### src/rtl/prefix_pkg.sv
// Shared helpers for the pipelined Kogge-Stone prefix adder.
//   MAX_WIDTH  : widest supported operand
//   clog2      : ceiling log2, used to size the prefix tree
//   rank_level : prefix level after which pipeline rank r sits
package prefix_pkg;

  localparam int MAX_WIDTH = 64;

  function automatic int clog2(input int v);
    int r;
    r = 0;
    for (int i = 0; i < 32; i++) begin
      if ((1 << r) < v) r++;
    end
    return r;
  endfunction

  // Rank 0 is the g/p generation point (position 0); the last rank always
  // closes the tree at level L so the final carry/sum step follows it.
  function automatic int rank_level(input int r, input int stages, input int l);
    if (r <= 0) return 0;
    if (r >= stages) return l;
    return (r * l) / stages;
  endfunction

endpackage

### src/rtl/prefix_level.sv
// One combinational Kogge-Stone prefix level.
//   i_g, i_p : group generate/propagate from the previous level
//   o_g, o_p : groups extended by DIST bit positions; bits below DIST pass through
module prefix_level #(
  parameter int WIDTH = 16,
  parameter int DIST  = 1
) (
  input  logic [WIDTH-1:0] i_g,
  input  logic [WIDTH-1:0] i_p,
  output logic [WIDTH-1:0] o_g,
  output logic [WIDTH-1:0] o_p
);

  for (genvar i = 0; i < WIDTH; i++) begin : g_bit
    if (i < DIST) begin : g_pass
      assign o_g[i] = i_g[i];
      assign o_p[i] = i_p[i];
    end else begin : g_comb
      assign o_g[i] = i_g[i] | (i_p[i] & i_g[i-DIST]);
      assign o_p[i] = i_p[i] & i_p[i-DIST];
    end
  end

endmodule

### src/rtl/pipelined_prefix_adder.sv
// Pipelined Kogge-Stone adder/subtractor with valid/ready on both sides.
//   clk, rst             : clock, asynchronous active-high reset
//   in_valid / in_ready  : operand handshake
//   term0, term1         : operands A and B
//   cin                  : carry in (ignored when sub=1)
//   sub                  : 1 = A-B
//   out_valid / out_ready: result handshake
//   sum, cout, ovf       : result, carry out (1 = no borrow on sub), signed overflow
// Latency is STAGES cycles; one result per cycle when out_ready stays high.
module pipelined_prefix_adder
  import prefix_pkg::*;
#(
  parameter int WIDTH  = 16,
  parameter int STAGES = 2
) (
  input  logic             clk,
  input  logic             rst,
  input  logic             in_valid,
  output logic             in_ready,
  input  logic [WIDTH-1:0] term0,
  input  logic [WIDTH-1:0] term1,
  input  logic             cin,
  input  logic             sub,
  output logic             out_valid,
  input  logic             out_ready,
  output logic [WIDTH-1:0] sum,
  output logic             cout,
  output logic             ovf
);

  localparam int L = clog2(WIDTH);

  if (WIDTH < 4 || WIDTH > MAX_WIDTH || (WIDTH & (WIDTH - 1)) != 0) begin : g_bad_width
    $error("pipelined_prefix_adder: WIDTH must be a power of two in 4..64");
  end
  if (STAGES < 1 || STAGES > L + 1) begin : g_bad_stages
    $error("pipelined_prefix_adder: STAGES must be in 1..log2(WIDTH)+1");
  end

  // ---- valid / advance chain ----
  logic [STAGES:1]   r_vld;
  logic [STAGES+1:1] w_load;
  logic [STAGES:1]   w_prev;

  // A rank loads when it is empty or the rank after it is loading; the
  // output rank's successor is the downstream consumer.
  always_comb begin
    w_load = '0;
    w_load[STAGES+1] = out_ready;
    for (int r = STAGES; r >= 1; r--) begin
      w_load[r] = !r_vld[r] | w_load[r+1];
    end
  end

  always_comb begin
    w_prev = '0;
    w_prev[1] = in_valid;
    for (int r = 2; r <= STAGES; r++) begin
      w_prev[r] = r_vld[r-1];
    end
  end

  always_ff @(posedge clk or posedge rst) begin
    if (rst) begin
      r_vld <= '0;
    end else begin
      for (int r = 1; r <= STAGES; r++) begin
        if (w_load[r]) r_vld[r] <= w_prev[r];
      end
    end
  end

  assign in_ready  = w_load[1];
  assign out_valid = r_vld[STAGES];

  // ---- P0: generate / propagate ----
  logic [WIDTH-1:0] w_bx;
  logic [WIDTH-1:0] w_src_g  [STAGES];
  logic [WIDTH-1:0] w_src_p  [STAGES];
  logic [WIDTH-1:0] w_src_x  [STAGES];
  logic [STAGES-1:0] w_src_c0;

  assign w_bx        = term1 ^ {WIDTH{sub}};
  assign w_src_g[0]  = term0 & w_bx;
  assign w_src_p[0]  = term0 ^ w_bx;
  assign w_src_x[0]  = term0 ^ w_bx;
  assign w_src_c0[0] = sub | cin;

  logic [WIDTH-1:0] r_sum;
  logic             r_cout;
  logic             r_ovf;

  for (genvar r = 1; r <= STAGES; r++) begin : g_rank
    localparam int LO = rank_level(r - 1, STAGES, L);
    localparam int HI = rank_level(r, STAGES, L);

    logic [WIDTH-1:0] w_g [L+1];
    logic [WIDTH-1:0] w_p [L+1];

    assign w_g[0] = w_src_g[r-1];
    assign w_p[0] = w_src_p[r-1];

    // Only the levels that fall between this rank and the previous one are
    // built here; the rest of the chain is a straight pass-through.
    for (genvar k = 1; k <= L; k++) begin : g_lvl
      if (k > LO && k <= HI) begin : g_on
        prefix_level #(
          .WIDTH(WIDTH),
          .DIST (1 << (k - 1))
        ) u_lvl (
          .i_g(w_g[k-1]),
          .i_p(w_p[k-1]),
          .o_g(w_g[k]),
          .o_p(w_p[k])
        );
      end else begin : g_off
        assign w_g[k] = w_g[k-1];
        assign w_p[k] = w_p[k-1];
      end
    end

    if (r < STAGES) begin : g_mid
      // ---- rank r: partial prefix register ----
      logic [WIDTH-1:0] r_g;
      logic [WIDTH-1:0] r_p;
      logic [WIDTH-1:0] r_x;
      logic             r_c0;

      always_ff @(posedge clk) begin
        if (w_load[r]) begin
          r_g  <= w_g[L];
          r_p  <= w_p[L];
          r_x  <= w_src_x[r-1];
          r_c0 <= w_src_c0[r-1];
        end
      end

      assign w_src_g[r]  = r_g;
      assign w_src_p[r]  = r_p;
      assign w_src_x[r]  = r_x;
      assign w_src_c0[r] = r_c0;
    end else begin : g_final
      // ---- PF: carries, sum, flags; then the output rank ----
      logic [WIDTH:0]   w_c;
      logic [WIDTH-1:0] w_sum;

      // Carry into bit i+1 is the group generate of [i:0] with c0 folded in.
      assign w_c   = {w_g[L] | (w_p[L] & {WIDTH{w_src_c0[r-1]}}), w_src_c0[r-1]};
      assign w_sum = w_src_x[r-1] ^ w_c[WIDTH-1:0];

      always_ff @(posedge clk) begin
        if (w_load[r]) begin
          r_sum  <= w_sum;
          r_cout <= w_c[WIDTH];
          r_ovf  <= w_c[WIDTH] ^ w_c[WIDTH-1];
        end
      end
    end
  end

  // Data registers are not reset, so outputs are masked while no result is held.
  assign sum  = out_valid ? r_sum : '0;
  assign cout = out_valid & r_cout;
  assign ovf  = out_valid & r_ovf;

endmodule

### config.mk
export PLATFORM = ihp-sg13g2
export DESIGN_NAME = pipelined_prefix_adder
export DESIGN_NICKNAME = d
export VERILOG_FILES = /design/src/rtl/prefix_pkg.sv /design/src/rtl/prefix_level.sv /design/src/rtl/pipelined_prefix_adder.sv
export SDC_FILE = /design/constraint.sdc
export NUM_CORES = 1
export LEC_CHECK = 0
export BUFFER_PORTS_ARGS = -buffer_cell sg13g2_buf_2
export CORE_ASPECT_RATIO = 1.75
export CORE_MARGIN = 20
export CORE_UTILIZATION = 54
export DETAILED_ROUTE_END_ITERATION = 10
export HOLD_SLACK_MARGIN = 0.08
export PLACE_DENSITY_LB_ADDON = 0.12
export SLEW_MARGIN = 20
export SYNTH_ARGS = -nofsm -noshare
export SYNTH_HDL_FRONTEND = slang
export SYNTH_SLANG_ARGS = --single-unit
### constraint.sdc
create_clock -name clk -period 0.9 [get_ports clk]
set_input_delay 0.045 -clock clk [delete_from_list [all_inputs] [get_ports clk]]
set_output_delay 0.045 -clock clk [all_outputs]
set_load 0.02 [all_outputs]
==> results of run 1 <==
==> critical path: stages (launching register included) <==
cell      delay (ps)
dfrbpq_2         200
a21o_1           130
a21o_1           140
a21oi_2          150
nand4_1          190
nand3_1           80
==> layer usage <==
| metal | track usage | part of all wire | vias up |
|---|---|---|---|
| Metal5 | 0 | 0.00039 | - |
| Metal3 | 0.119 | 0.36 | 125 |
| Metal2 | 0.248 | 0.58 | 1998 |
| Metal1 | - | - | 2361 |
| Metal4 | 0.00763 | 0.058 | 2 |
==> report_power, final <==
| part | internal [mW] | switching, mW |
|---|---|---|
| sequential | 4.79 | 0.268 |
| combinational | 1.23 | 1.18 |
| clock | 2.69 | 1.09 |
| total | 8.72 | 2.54 |
==> per-stage QoR <==
stage          utilization  hold slack [ps]  instance area, um^2  std cells  total power, mW
3_5_place_dp         0.656              214                 9590        752             6.95
6_report             0.785              101                11500        800             11.3
5_1_grt              0.785             97.1                11500        800             11.7
4_1_cts              0.754             62.1                11000        796             11.0
2_1_floorplan            -              142                 8590        621             6.24
3_3_place_gp         0.655              208                 9580        751             6.88
==> logic make-up after synthesis <==
group,after synthesis,synth area share
XOR/XNOR,50,0.0897
AO/OA/AOI/OAI,166,0.198
multiplexers,3,0.00672
AND/OR/NAND/NOR,181,0.197
buffers and inverters,87,0.0957
other,1,0.000897
flip-flops,68,0.412
==> area by class of cell <==
type	instances	area share
multi-input combinational	400	0.363
sequential	68	0.290
timing repair buffer	194	0.213
clock buffer	17	0.0652
tie	66	0.0417
inverter	43	0.0209
clock inverter	12	0.00569
==> layout by cell type, fill, tap and decap left out, types with 2 or more instances in the layout <==
cell           count
nand2_1            7
mux2_1             3
or2_1             14
nand2_2            2
nor3_1             5
buf_1             86
a21o_1            12
and2_2             3
a22oi_1           19
nand2b_1          14
o21ai_1           50
dfrbpq_2           2
or4_1              2
inv_1             54
tiehi             66
nand3_1           63
buf_16            26
nor2_1            21
nor2_2             9
buf_8             30
and2_1            21
xor2_1             7
buf_2             60
buf_4              3
a221oi_1           3
nor2b_1           13
dfrbpq_1          66
xnor2_1           43
dlygate4sd3_1      6
a21oi_2           25
nand4_1            2
a21oi_1           56
==> how the worst max path moves through the flow <==
| stage | depth (start not counted) | slack [ps] | endpoint |
|---|---|---|---|
| floorplan | 6 | -10 | g_rank[1].g_mid.r_x[2] |
| global placement | 7 | -60 | g_rank[1].g_mid.r_p[2] |
| detailed placement | 7 | -210 | g_rank[1].g_mid.r_g[8] |
| CTS | 5 | -100 | in_ready |
| global route | 6 | -200 | r_sum[14] |
| finish | 5 | -130 | r_sum[14] |
==> sequential cells by signal, indices dropped and copies added (netlist names) <==
register,count
g_rank.g_mid.r_x,15
g_rank.g_mid.r_g,16
r_cout,1
r_ovf,1
r_sum,16
r_vld,2
g_rank.g_mid.r_c0,1
g_rank.g_mid.r_p,16
==> repair_timing <==
item	4_1_cts	5_1_grt
endpoints found under the hold margin	9	0
endpoints found under the setup margin	77	81
gates resized for setup	60	53
setup buffers	10	7
pin swaps	27	26
hold buffers	6	0
==> results.json, run 1 <==
{
  "drv_fanout": 1,
  "yosys.cell_count.top_type": "a21oi_1",
  "synth-seq-cells": 68,
  "violated_checks": "max-fanout violations, negative setup slack",
  "grt_remaining_overflow": 0,
  "yosysTopAreaCell": "dfrbpq_1",
  "report.final.slew_viol_count": 0,
  "power.static_leakage_nw": 307,
  "die_area_um2": 26800,
  "taps": 0,
  "final_period_minus_worst_setup_slack_ps": 1030,
  "post-place-ws_ps": -208,
  "gp_routability_congestion": 0.528,
  "syn-instance-count": 556,
  "worstPathRequired_ps": 1070,
  "antenna_violating_nets_post_route": 0,
  "routed_wl_um": 17800,
  "insertedDiodeCount": 0,
  "synthDominantCellAreaShare": 0.412,
  "drive_gt1_frac": 0.205,
  "core.rowCount": 42,
  "netlist_top_cells_count": "a21oi_1, dfrbpq_1, nand3_1, o21ai_1",
  "clock_tree.htree_level_count": 4,
  "synth_ff_type": "dfrbpq_1",
  "worst_slew_margin_relative_to_its_limit": 0.887,
  "global_route_wire_length_before_repair_um": 27300,
  "total_routed_wire_length_on_the_metal2_layer_um": 10300,
  "cp_data_arrival_time_ps": 1190,
  "route.detailed.wl_per_inst_um": 22.2,
  "die_width_um": 133,
  "cts_inserted_buffers": 17,
  "vias": 4486,
  "tritoncts": "done",
  "tns_ps": -4040,
  "boundaryPins": 58,
  "seqCellArea_um2": 3330,
  "place_hpwl_um": 12600,
  "route.metal3.wl_um": 6380,
  "initial_core_util": 0.553,
  "rrSetupSlack_ps": -130,
  "n_fill_cell": 590,
  "number_of_global_route_vias_before_repair": 4411,
  "area_used_by_multi_input_combinational_logic_um2": 4170,
  "area_growth_syn_to_layout_pct": 41.9,
  "final-setup-viol-count": 73,
  "worstReg2RegStart": "g_rank[1].g_mid.r_c0",
  "achievable-frequency_mhz": 975,
  "dr.pass1.iters": 4,
  "grt_antenna_before_repair": 0,
  "path_class": "reg2reg",
  "share_of_the_clock_period_used_by_the_worst_path": 1.14,
  "detailroute.wirelength.metal4_um": 1030,
  "run_status": "finished with violations",
  "clk-insertion-delay-late_ps": 290,
  "detail_route.drc_violations": 0,
  "clk_transition_reported_paths_ps": 30,
  "fp.dieH_um": 202,
  "max_slew.worst_pin.slew_ps": 282,
  "whs_endpoint": "r_sum[0]",
  "grt_setup_unrepaired": "true",
  "hold_violations": 0,
  "nets": 828,
  "worst_hold_path_type": "in2reg",
  "startpoint": "g_rank[1].g_mid.r_c0",
  "post_synth.cell_area_avg_um2": 14.6,
  "hold_path_cells": 5,
  "hp-start": "out_ready",
  "ir_drop_v": 0.0186,
  "worst_slack_ps": -125,
  "cts_root_buffer": "buf_8",
  "largest_fanout_of_any_net_on_the_critical_path": 5,
  "core_area_um2": 14600,
  "worst-r2r-cell-count": 5,
  "endpoint_kind": "flip-flop",
  "avgViaCountPerCell": 5.61,
  "seq_area_frac_synth": 0.412,
  "ctsLongestPathBuffers": 2,
  "clkSinkCount": 68,
  "netlist_cell_types": 30,
  "timing.critical_path.from_type": "flip-flop",
  "dr.first_iter.drc_count": 269,
  "power_per_cell_area_nw_per_um2": 980,
  "fin_skew_ps": 10.1,
  "placement.io_buffers": 57,
  "synth_area_leaders": "dfrbpq_1, a21oi_1, xnor2_1",
  "r2r-end": "r_sum[14]",
  "gr-usage-all-layers": 0.0894,
  "netlist_area_um2": 8100,
  "cap_viol_max_count": 0,
  "yosysWarnings": 1,
  "grt_max_degree": 17
}
(Power assumes the default switching activity.)
==> run 2, diff against run 1 <==
--- a/config.mk
+++ b/config.mk
@@ -6,13 +6,15 @@
 export NUM_CORES = 1
 export LEC_CHECK = 0
 export BUFFER_PORTS_ARGS = -buffer_cell sg13g2_buf_2
+export CAP_MARGIN = 10
 export CORE_ASPECT_RATIO = 1.75
 export CORE_MARGIN = 20
-export CORE_UTILIZATION = 54
+export CORE_UTILIZATION = 53
 export DETAILED_ROUTE_END_ITERATION = 10
 export HOLD_SLACK_MARGIN = 0.08
 export PLACE_DENSITY_LB_ADDON = 0.12
 export SLEW_MARGIN = 20
 export SYNTH_ARGS = -nofsm -noshare
 export SYNTH_HDL_FRONTEND = slang
+export SYNTH_HIERARCHICAL = 1
 export SYNTH_SLANG_ARGS = --single-unit
==> results.json, run 2 <==
{
  "place_hpwl_um": 11100,
  "cp_data_arrival_time_ps": 1160,
  "cp_top_delay_family": "compound AO/OA/AOI/OAI gates",
  "insertedDiodeCount": 0,
  "grt_remaining_overflow": 0,
  "mostFrequentLayoutCell": "and2_1",
  "cap_viol_max_count": 0,
  "ctsLongestPathBuffers": 2,
  "area_growth_syn_to_layout_pct": 40.1,
  "netlist_area_um2": 7360,
  "cts_inserted_buffers": 17,
  "path_class": "reg2reg",
  "netlist_cell_types": 22,
  "achievable-frequency_mhz": 1020,
  "clkSinkCount": 69,
  "drv_fanout": 1,
  "dp_cells": 565,
  "final_cell_mix": "and2_1, tiehi, buf_1",
  "critical-path-top-cell-by-count": "a21o_1",
  "worst_slack_ps": -77.7,
  "largest_fanout_of_any_net_on_the_critical_path": 2,
  "dr.first_iter.drc_count": 142,
  "yosys.cell_count.top_type": "and2_1",
  "power_per_cell_area_nw_per_um2": 1130,
  "tritoncts": "done",
  "path_cells": "a21o_1 -> a21o_2 -> a21o_1 -> a221oi_1 -> a21o_1",
  "fin_skew_ps": 5.37,
  "global_route_wire_length_before_repair_um": 22000,
  "final_period_minus_worst_setup_slack_ps": 978,
  "post_synth.cell_area_avg_um2": 18.2,
  "synthDominantCellAreaShare": 0.459,
  "violated_checks": "max-fanout violations, negative setup slack",
  "drive_gt1_frac": 0.200,
  "die_width_um": 129,
  "initial_core_util": 0.548,
  "synth-seq-cells": 69,
  "die_area_um2": 25300,
  "core.rowCount": 40,
  "route.metal3.wl_um": 5760,
  "synth_area_leaders": "dfrbpq_1, mux2_1, and2_1",
  "layoutNonFillerInstCount": 611,
  "netlist_top_cells_count": "and2_1, dfrbpq_1, a21o_1, mux2_1, xor2_1",
  "detailroute.wirelength.metal4_um": 386,
  "synth_ff_type": "dfrbpq_1",
  "report.final.slew_viol_count": 0,
  "power.static_leakage_nw": 292,
  "cts_root_buffer": "buf_8",
  "hold_violations": 0,
  "final-setup-viol-count": 66,
  "grt_setup_unrepaired": "true",
  "clk_transition_reported_paths_ps": 30,
  "max_slew.worst_pin.slew_ps": 244,
  "boundaryPins": 58,
  "route.detailed.wl_per_inst_um": 23.6,
  "slowest_cp_cell": "dfrbpq_2",
  "fp.dieH_um": 196,
  "gr-usage-all-layers": 0.0805,
  "placement.io_buffers": 57,
  "yosysTopAreaCell": "dfrbpq_1",
  "detail_route.drc_violations": 0,
  "ir_drop_v": 0.00920,
  "endpoint_kind": "flip-flop",
  "worst_path_largest_cell_delay_ps": 180,
  "share_of_the_clock_period_used_by_the_worst_path": 1.09,
  "gp_routability_congestion": 0.545,
  "worst_slew_margin_relative_to_its_limit": 0.903,
  "nets": 640,
  "avgViaCountPerCell": 5.34,
  "dr.pass1.iters": 4,
  "grt_antenna_before_repair": 0,
  "number_of_global_route_vias_before_repair": 3319,
  "seq_area_frac_synth": 0.459,
  "final_util": 0.768,
  "worst_hold_path_type": "in2reg",
  "core_area_um2": 13400,
  "taps": 0,
  "routed_wl_um": 14400,
  "clk-insertion-delay-late_ps": 300,
  "vias": 3263,
  "clock_tree.htree_level_count": 4,
  "run_status": "finished with violations",
  "yosysWarnings": 7,
  "timing.critical_path.from_type": "flip-flop",
  "n_fill_cell": 552,
  "grt_max_degree": 17,
  "syn-instance-count": 405,
  "top_layer_used": "Metal5",
  "cp_num_buf_inv": 0,
  "antenna_violating_nets_post_route": 0,
  "worstPathRequired_ps": 1080,
  "total_routed_wire_length_on_the_metal2_layer_um": 8300
}
## run 2: kinds of logic after synthesis
family / Yosys count / synth area share
mux: 49 / 0.121
simple gates: 104 / 0.124
buf+inv: 48 / 0.0675
xor+xnor: 48 / 0.0947
compound gates: 86 / 0.132
other cells: 1 / 0.000986
flops: 69 / 0.459
## run 2: cell type report
cell class              instances  area (um^2)  area share
clock buffers                  17          749      0.0726
tie cells                      67          486      0.0471
multi-input cells             287         3500       0.339
clock inverters                11         59.9     0.00580
flip-flops and latches         69         3400       0.329
inverters                       2         10.9     0.00106
repair buffers                158         2110       0.205
## run 2: metal layers
| metal | track usage | vias up |
|---|---|---|
| Metal1 | - | 1724 |
| Metal2 | 0.214 | 1463 |
| Metal3 | 0.116 | 74 |
| Metal4 | 0.000536 | 2 |
| Metal5 | 0 | - |
## run 2: metrics by stage
| step | cell area [um^2] | power [mW] | hold WS (ps) | TNS [ps] | worst slack, ps |
|---|---|---|---|---|---|
| 2_1_floorplan | 7840 | 6.63 | 142 | 0 | 3.67 |
| 3_3_place_gp | 8590 | 7.26 | 210 | -5200 | -269 |
| 3_5_place_dp | 8590 | 7.33 | 216 | -6160 | -276 |
| 4_1_cts | 9940 | 11.4 | 103 | -545 | -86.3 |
| 5_1_grt | 10300 | 12.1 | 134 | -6720 | -150 |
| 6_report | 10300 | 11.6 | 123 | -2050 | -77.7 |
## run 2: path summary, 6_finish.rpt
path | start | end | slack, ps | cells past startpoint
min | term0[15] | g_rank[1].g_mid.r_x[15] | 120 | 4
max reg2reg | g_rank[1].g_mid.r_g[2] | r_ovf | -80 | 5
max | g_rank[1].g_mid.r_g[2] | r_ovf | -80 | 5
min reg2reg | r_sum[3] | r_sum[3] | 280 | 2
min in group asynchronous | rst | r_vld[1] | 360 | 3
max in group asynchronous | rst | r_vld[2] | 520 | 3
## run 2: worst min-delay path, stage by stage
cell	delay, ps
buf_2	60
xor2_1	100
buf_1	80
mux2_1	100
## run 2: where the power goes
part	internal, mW	switching (mW)	total (mW)
sequential	5.00	0.266	5.26
combinational	1.50	1.08	2.57
clock	2.69	1.08	3.77
## run 2: what timing repair did
item                       CTS  global route
resized for setup           47            35
setup endpoints to repair   47            71
setup buffers                6             9
hold endpoints to repair     7             0
hold buffers                 4             0
pin swaps                    4             8
==> run 3, diff against run 2 <==
--- a/config.mk
+++ b/config.mk
@@ -9,12 +9,12 @@
 export CAP_MARGIN = 10
 export CORE_ASPECT_RATIO = 1.75
 export CORE_MARGIN = 20
-export CORE_UTILIZATION = 53
+export CORE_UTILIZATION = 54
 export DETAILED_ROUTE_END_ITERATION = 10
 export HOLD_SLACK_MARGIN = 0.08
 export PLACE_DENSITY_LB_ADDON = 0.12
+export SKIP_LAST_GASP = 1
 export SLEW_MARGIN = 20
 export SYNTH_ARGS = -nofsm -noshare
 export SYNTH_HDL_FRONTEND = slang
-export SYNTH_HIERARCHICAL = 1
 export SYNTH_SLANG_ARGS = --single-unit
==> results.json, run 3 (synthesis results as in run 1) <==
{
  "drv_fanout": 1,
  "dp_cells": 752,
  "final-setup-viol-count": 74,
  "boundaryPins": 58,
  "core.rowCount": 42,
  "tritoncts": "done",
  "clkSinkCount": 68,
  "startpoint": "g_rank[1].g_mid.r_c0",
  "ir_drop_v": 0.0184,
  "violated_checks": "max-fanout violations, negative setup slack",
  "hold_violations": 0,
  "fin_skew_ps": 10.0,
  "total_routed_wire_length_on_the_metal2_layer_um": 10400,
  "largest_registers": "g_rank.g_mid.r_g: 16 flops, g_rank.g_mid.r_p: 16 flops, r_sum: 16 flops",
  "timing.critical_path.from_type": "flip-flop",
  "place_hpwl_um": 12600,
  "number_of_global_route_vias_before_repair": 4411,
  "gr-usage-all-layers": 0.0894,
  "achievable-frequency_mhz": 986,
  "initial_core_util": 0.553,
  "cts_inserted_buffers": 17,
  "gp_routability_congestion": 0.528,
  "max_slew.worst_pin.slew_ps": 310,
  "routed_wl_um": 17800,
  "grt_remaining_overflow": 0,
  "worst_hold_path_type": "in2reg",
  "r2r-end": "r_sum[14]",
  "area_growth_syn_to_layout_pct": 41.7,
  "mostFrequentLayoutCell": "buf_1",
  "worst-r2r-cell-count": 5,
  "dr.first_iter.drc_count": 273,
  "fp.dieH_um": 202,
  "final_period_minus_worst_setup_slack_ps": 1010,
  "worstReg2RegStart": "g_rank[1].g_mid.r_c0",
  "power.static_leakage_nw": 307,
  "insertedDiodeCount": 0,
  "core_area_um2": 14600,
  "nets": 828,
  "clk_transition_reported_paths_ps": 30,
  "cap_viol_max_count": 0,
  "crit_end": "r_sum[14]",
  "run_status": "finished with violations",
  "report.final.slew_viol_count": 0,
  "drive_gt1_frac": 0.204,
  "final_util": 0.784,
  "avgViaCountPerCell": 5.62,
  "cts_root_buffer": "buf_8",
  "top_layer_used": "Metal5",
  "final_cell_mix": "buf_1, tiehi, dfrbpq_1",
  "endpoint_kind": "flip-flop",
  "detailroute.wirelength.metal4_um": 959,
  "layoutNonFillerInstCount": 800,
  "antenna_violating_nets_post_route": 0,
  "die_width_um": 133,
  "cp_data_arrival_time_ps": 1180,
  "ctsLongestPathBuffers": 2,
  "worst_slew_margin_relative_to_its_limit": 0.877,
  "report.power.total_mw": 11.2,
  "worst_slack_ps": -114,
  "route.detailed.wl_per_inst_um": 22.2,
  "placement.io_buffers": 57,
  "post-place-ws_ps": -208,
  "share_of_the_clock_period_used_by_the_worst_path": 1.13,
  "grt_setup_unrepaired": "true",
  "grt_antenna_before_repair": 0,
  "power_per_cell_area_nw_per_um2": 981,
  "vias": 4495,
  "detail_route.drc_violations": 0,
  "tns_ps": -3930,
  "grt_max_degree": 17,
  "taps": 0,
  "die_area_um2": 26800,
  "clk-insertion-delay-late_ps": 290,
  "rrSetupSlack_ps": -110,
  "global_route_wire_length_before_repair_um": 27300,
  "largest_fanout_of_any_net_on_the_critical_path": 5,
  "worstPathRequired_ps": 1070,
  "path_class": "reg2reg",
  "route.metal3.wl_um": 6350,
  "clock_tree.htree_level_count": 4,
  "dr.pass1.iters": 4
}
[run 3: cell count changes in the layout (fill, tap and decap cells not counted), sizes merged, moves of 31 or more]
cell   change
a21oi     +67
nand3     +63
and2      -59
mux2      -46
inv       +42
xnor2     +41
a21o      -39
xor2      -39
buf       +34
o21ai     +31
[run 3: worst min path at each step]
stage	start	endpoint	slack [ps]	depth (start not counted)
after floorplan	in_valid	r_vld[1]	140	1
after global placement	in_valid	r_vld[1]	210	2
after detailed placement	in_valid	r_vld[1]	210	2
after CTS	out_ready	r_sum[0]	60	5
after global routing	term1[15]	g_rank[1].g_mid.r_x[15]	100	4
final	out_ready	r_sum[0]	100	5
[run 3: per-layer routing]
metal   vias up  track usage
Metal4        2      0.00763
Metal2     1995        0.248
Metal3      140        0.119
Metal5        -            0
Metal1     2358            -
[run 3: layout make-up]
cell class,instances,area [um^2]
Sequential cell,68,3330
Tie cell,66,479
Inverter,43,240
Timing Repair Buffer,194,2430
Fill cell,591,3160
Clock buffer,17,749
Clock inverter,12,65.3
Multi-Input combinational cell,400,4170
[run 3: timing repair]
item                                    4_1_cts  5_1_grt
pin swaps                                    27       25
endpoints found under the hold margin         9        0
hold buffers                                  6        0
setup buffers                                10        7
gates resized for setup                      60       50
endpoints found under the setup margin       77       81
cloned                                        0        0
[run 3: through the flow]
stage | hold slack, ps | area [um^2]
2_1_floorplan | 142 | 8590
3_3_place_gp | 208 | 9580
3_5_place_dp | 214 | 9590
4_1_cts | 62.1 | 11000
5_1_grt | 97.1 | 11500
6_report | 104 | 11500
[run 3: where the power goes]
group / total [mW] / internal, mW / switching, mW
combinational: 2.41 / 1.23 / 1.18
clock: 3.78 / 2.69 / 1.09
sequential: 5.06 / 4.79 / 0.270
total: 11.2 / 8.71 / 2.54
[run 3: worst max-delay path: stages, from the launching register on]
cell and delay, ps:
dfrbpq_2 200, a21o_1 130, a21o_1 140, a21oi_2 150
nand4_1 190, nand3_1 80
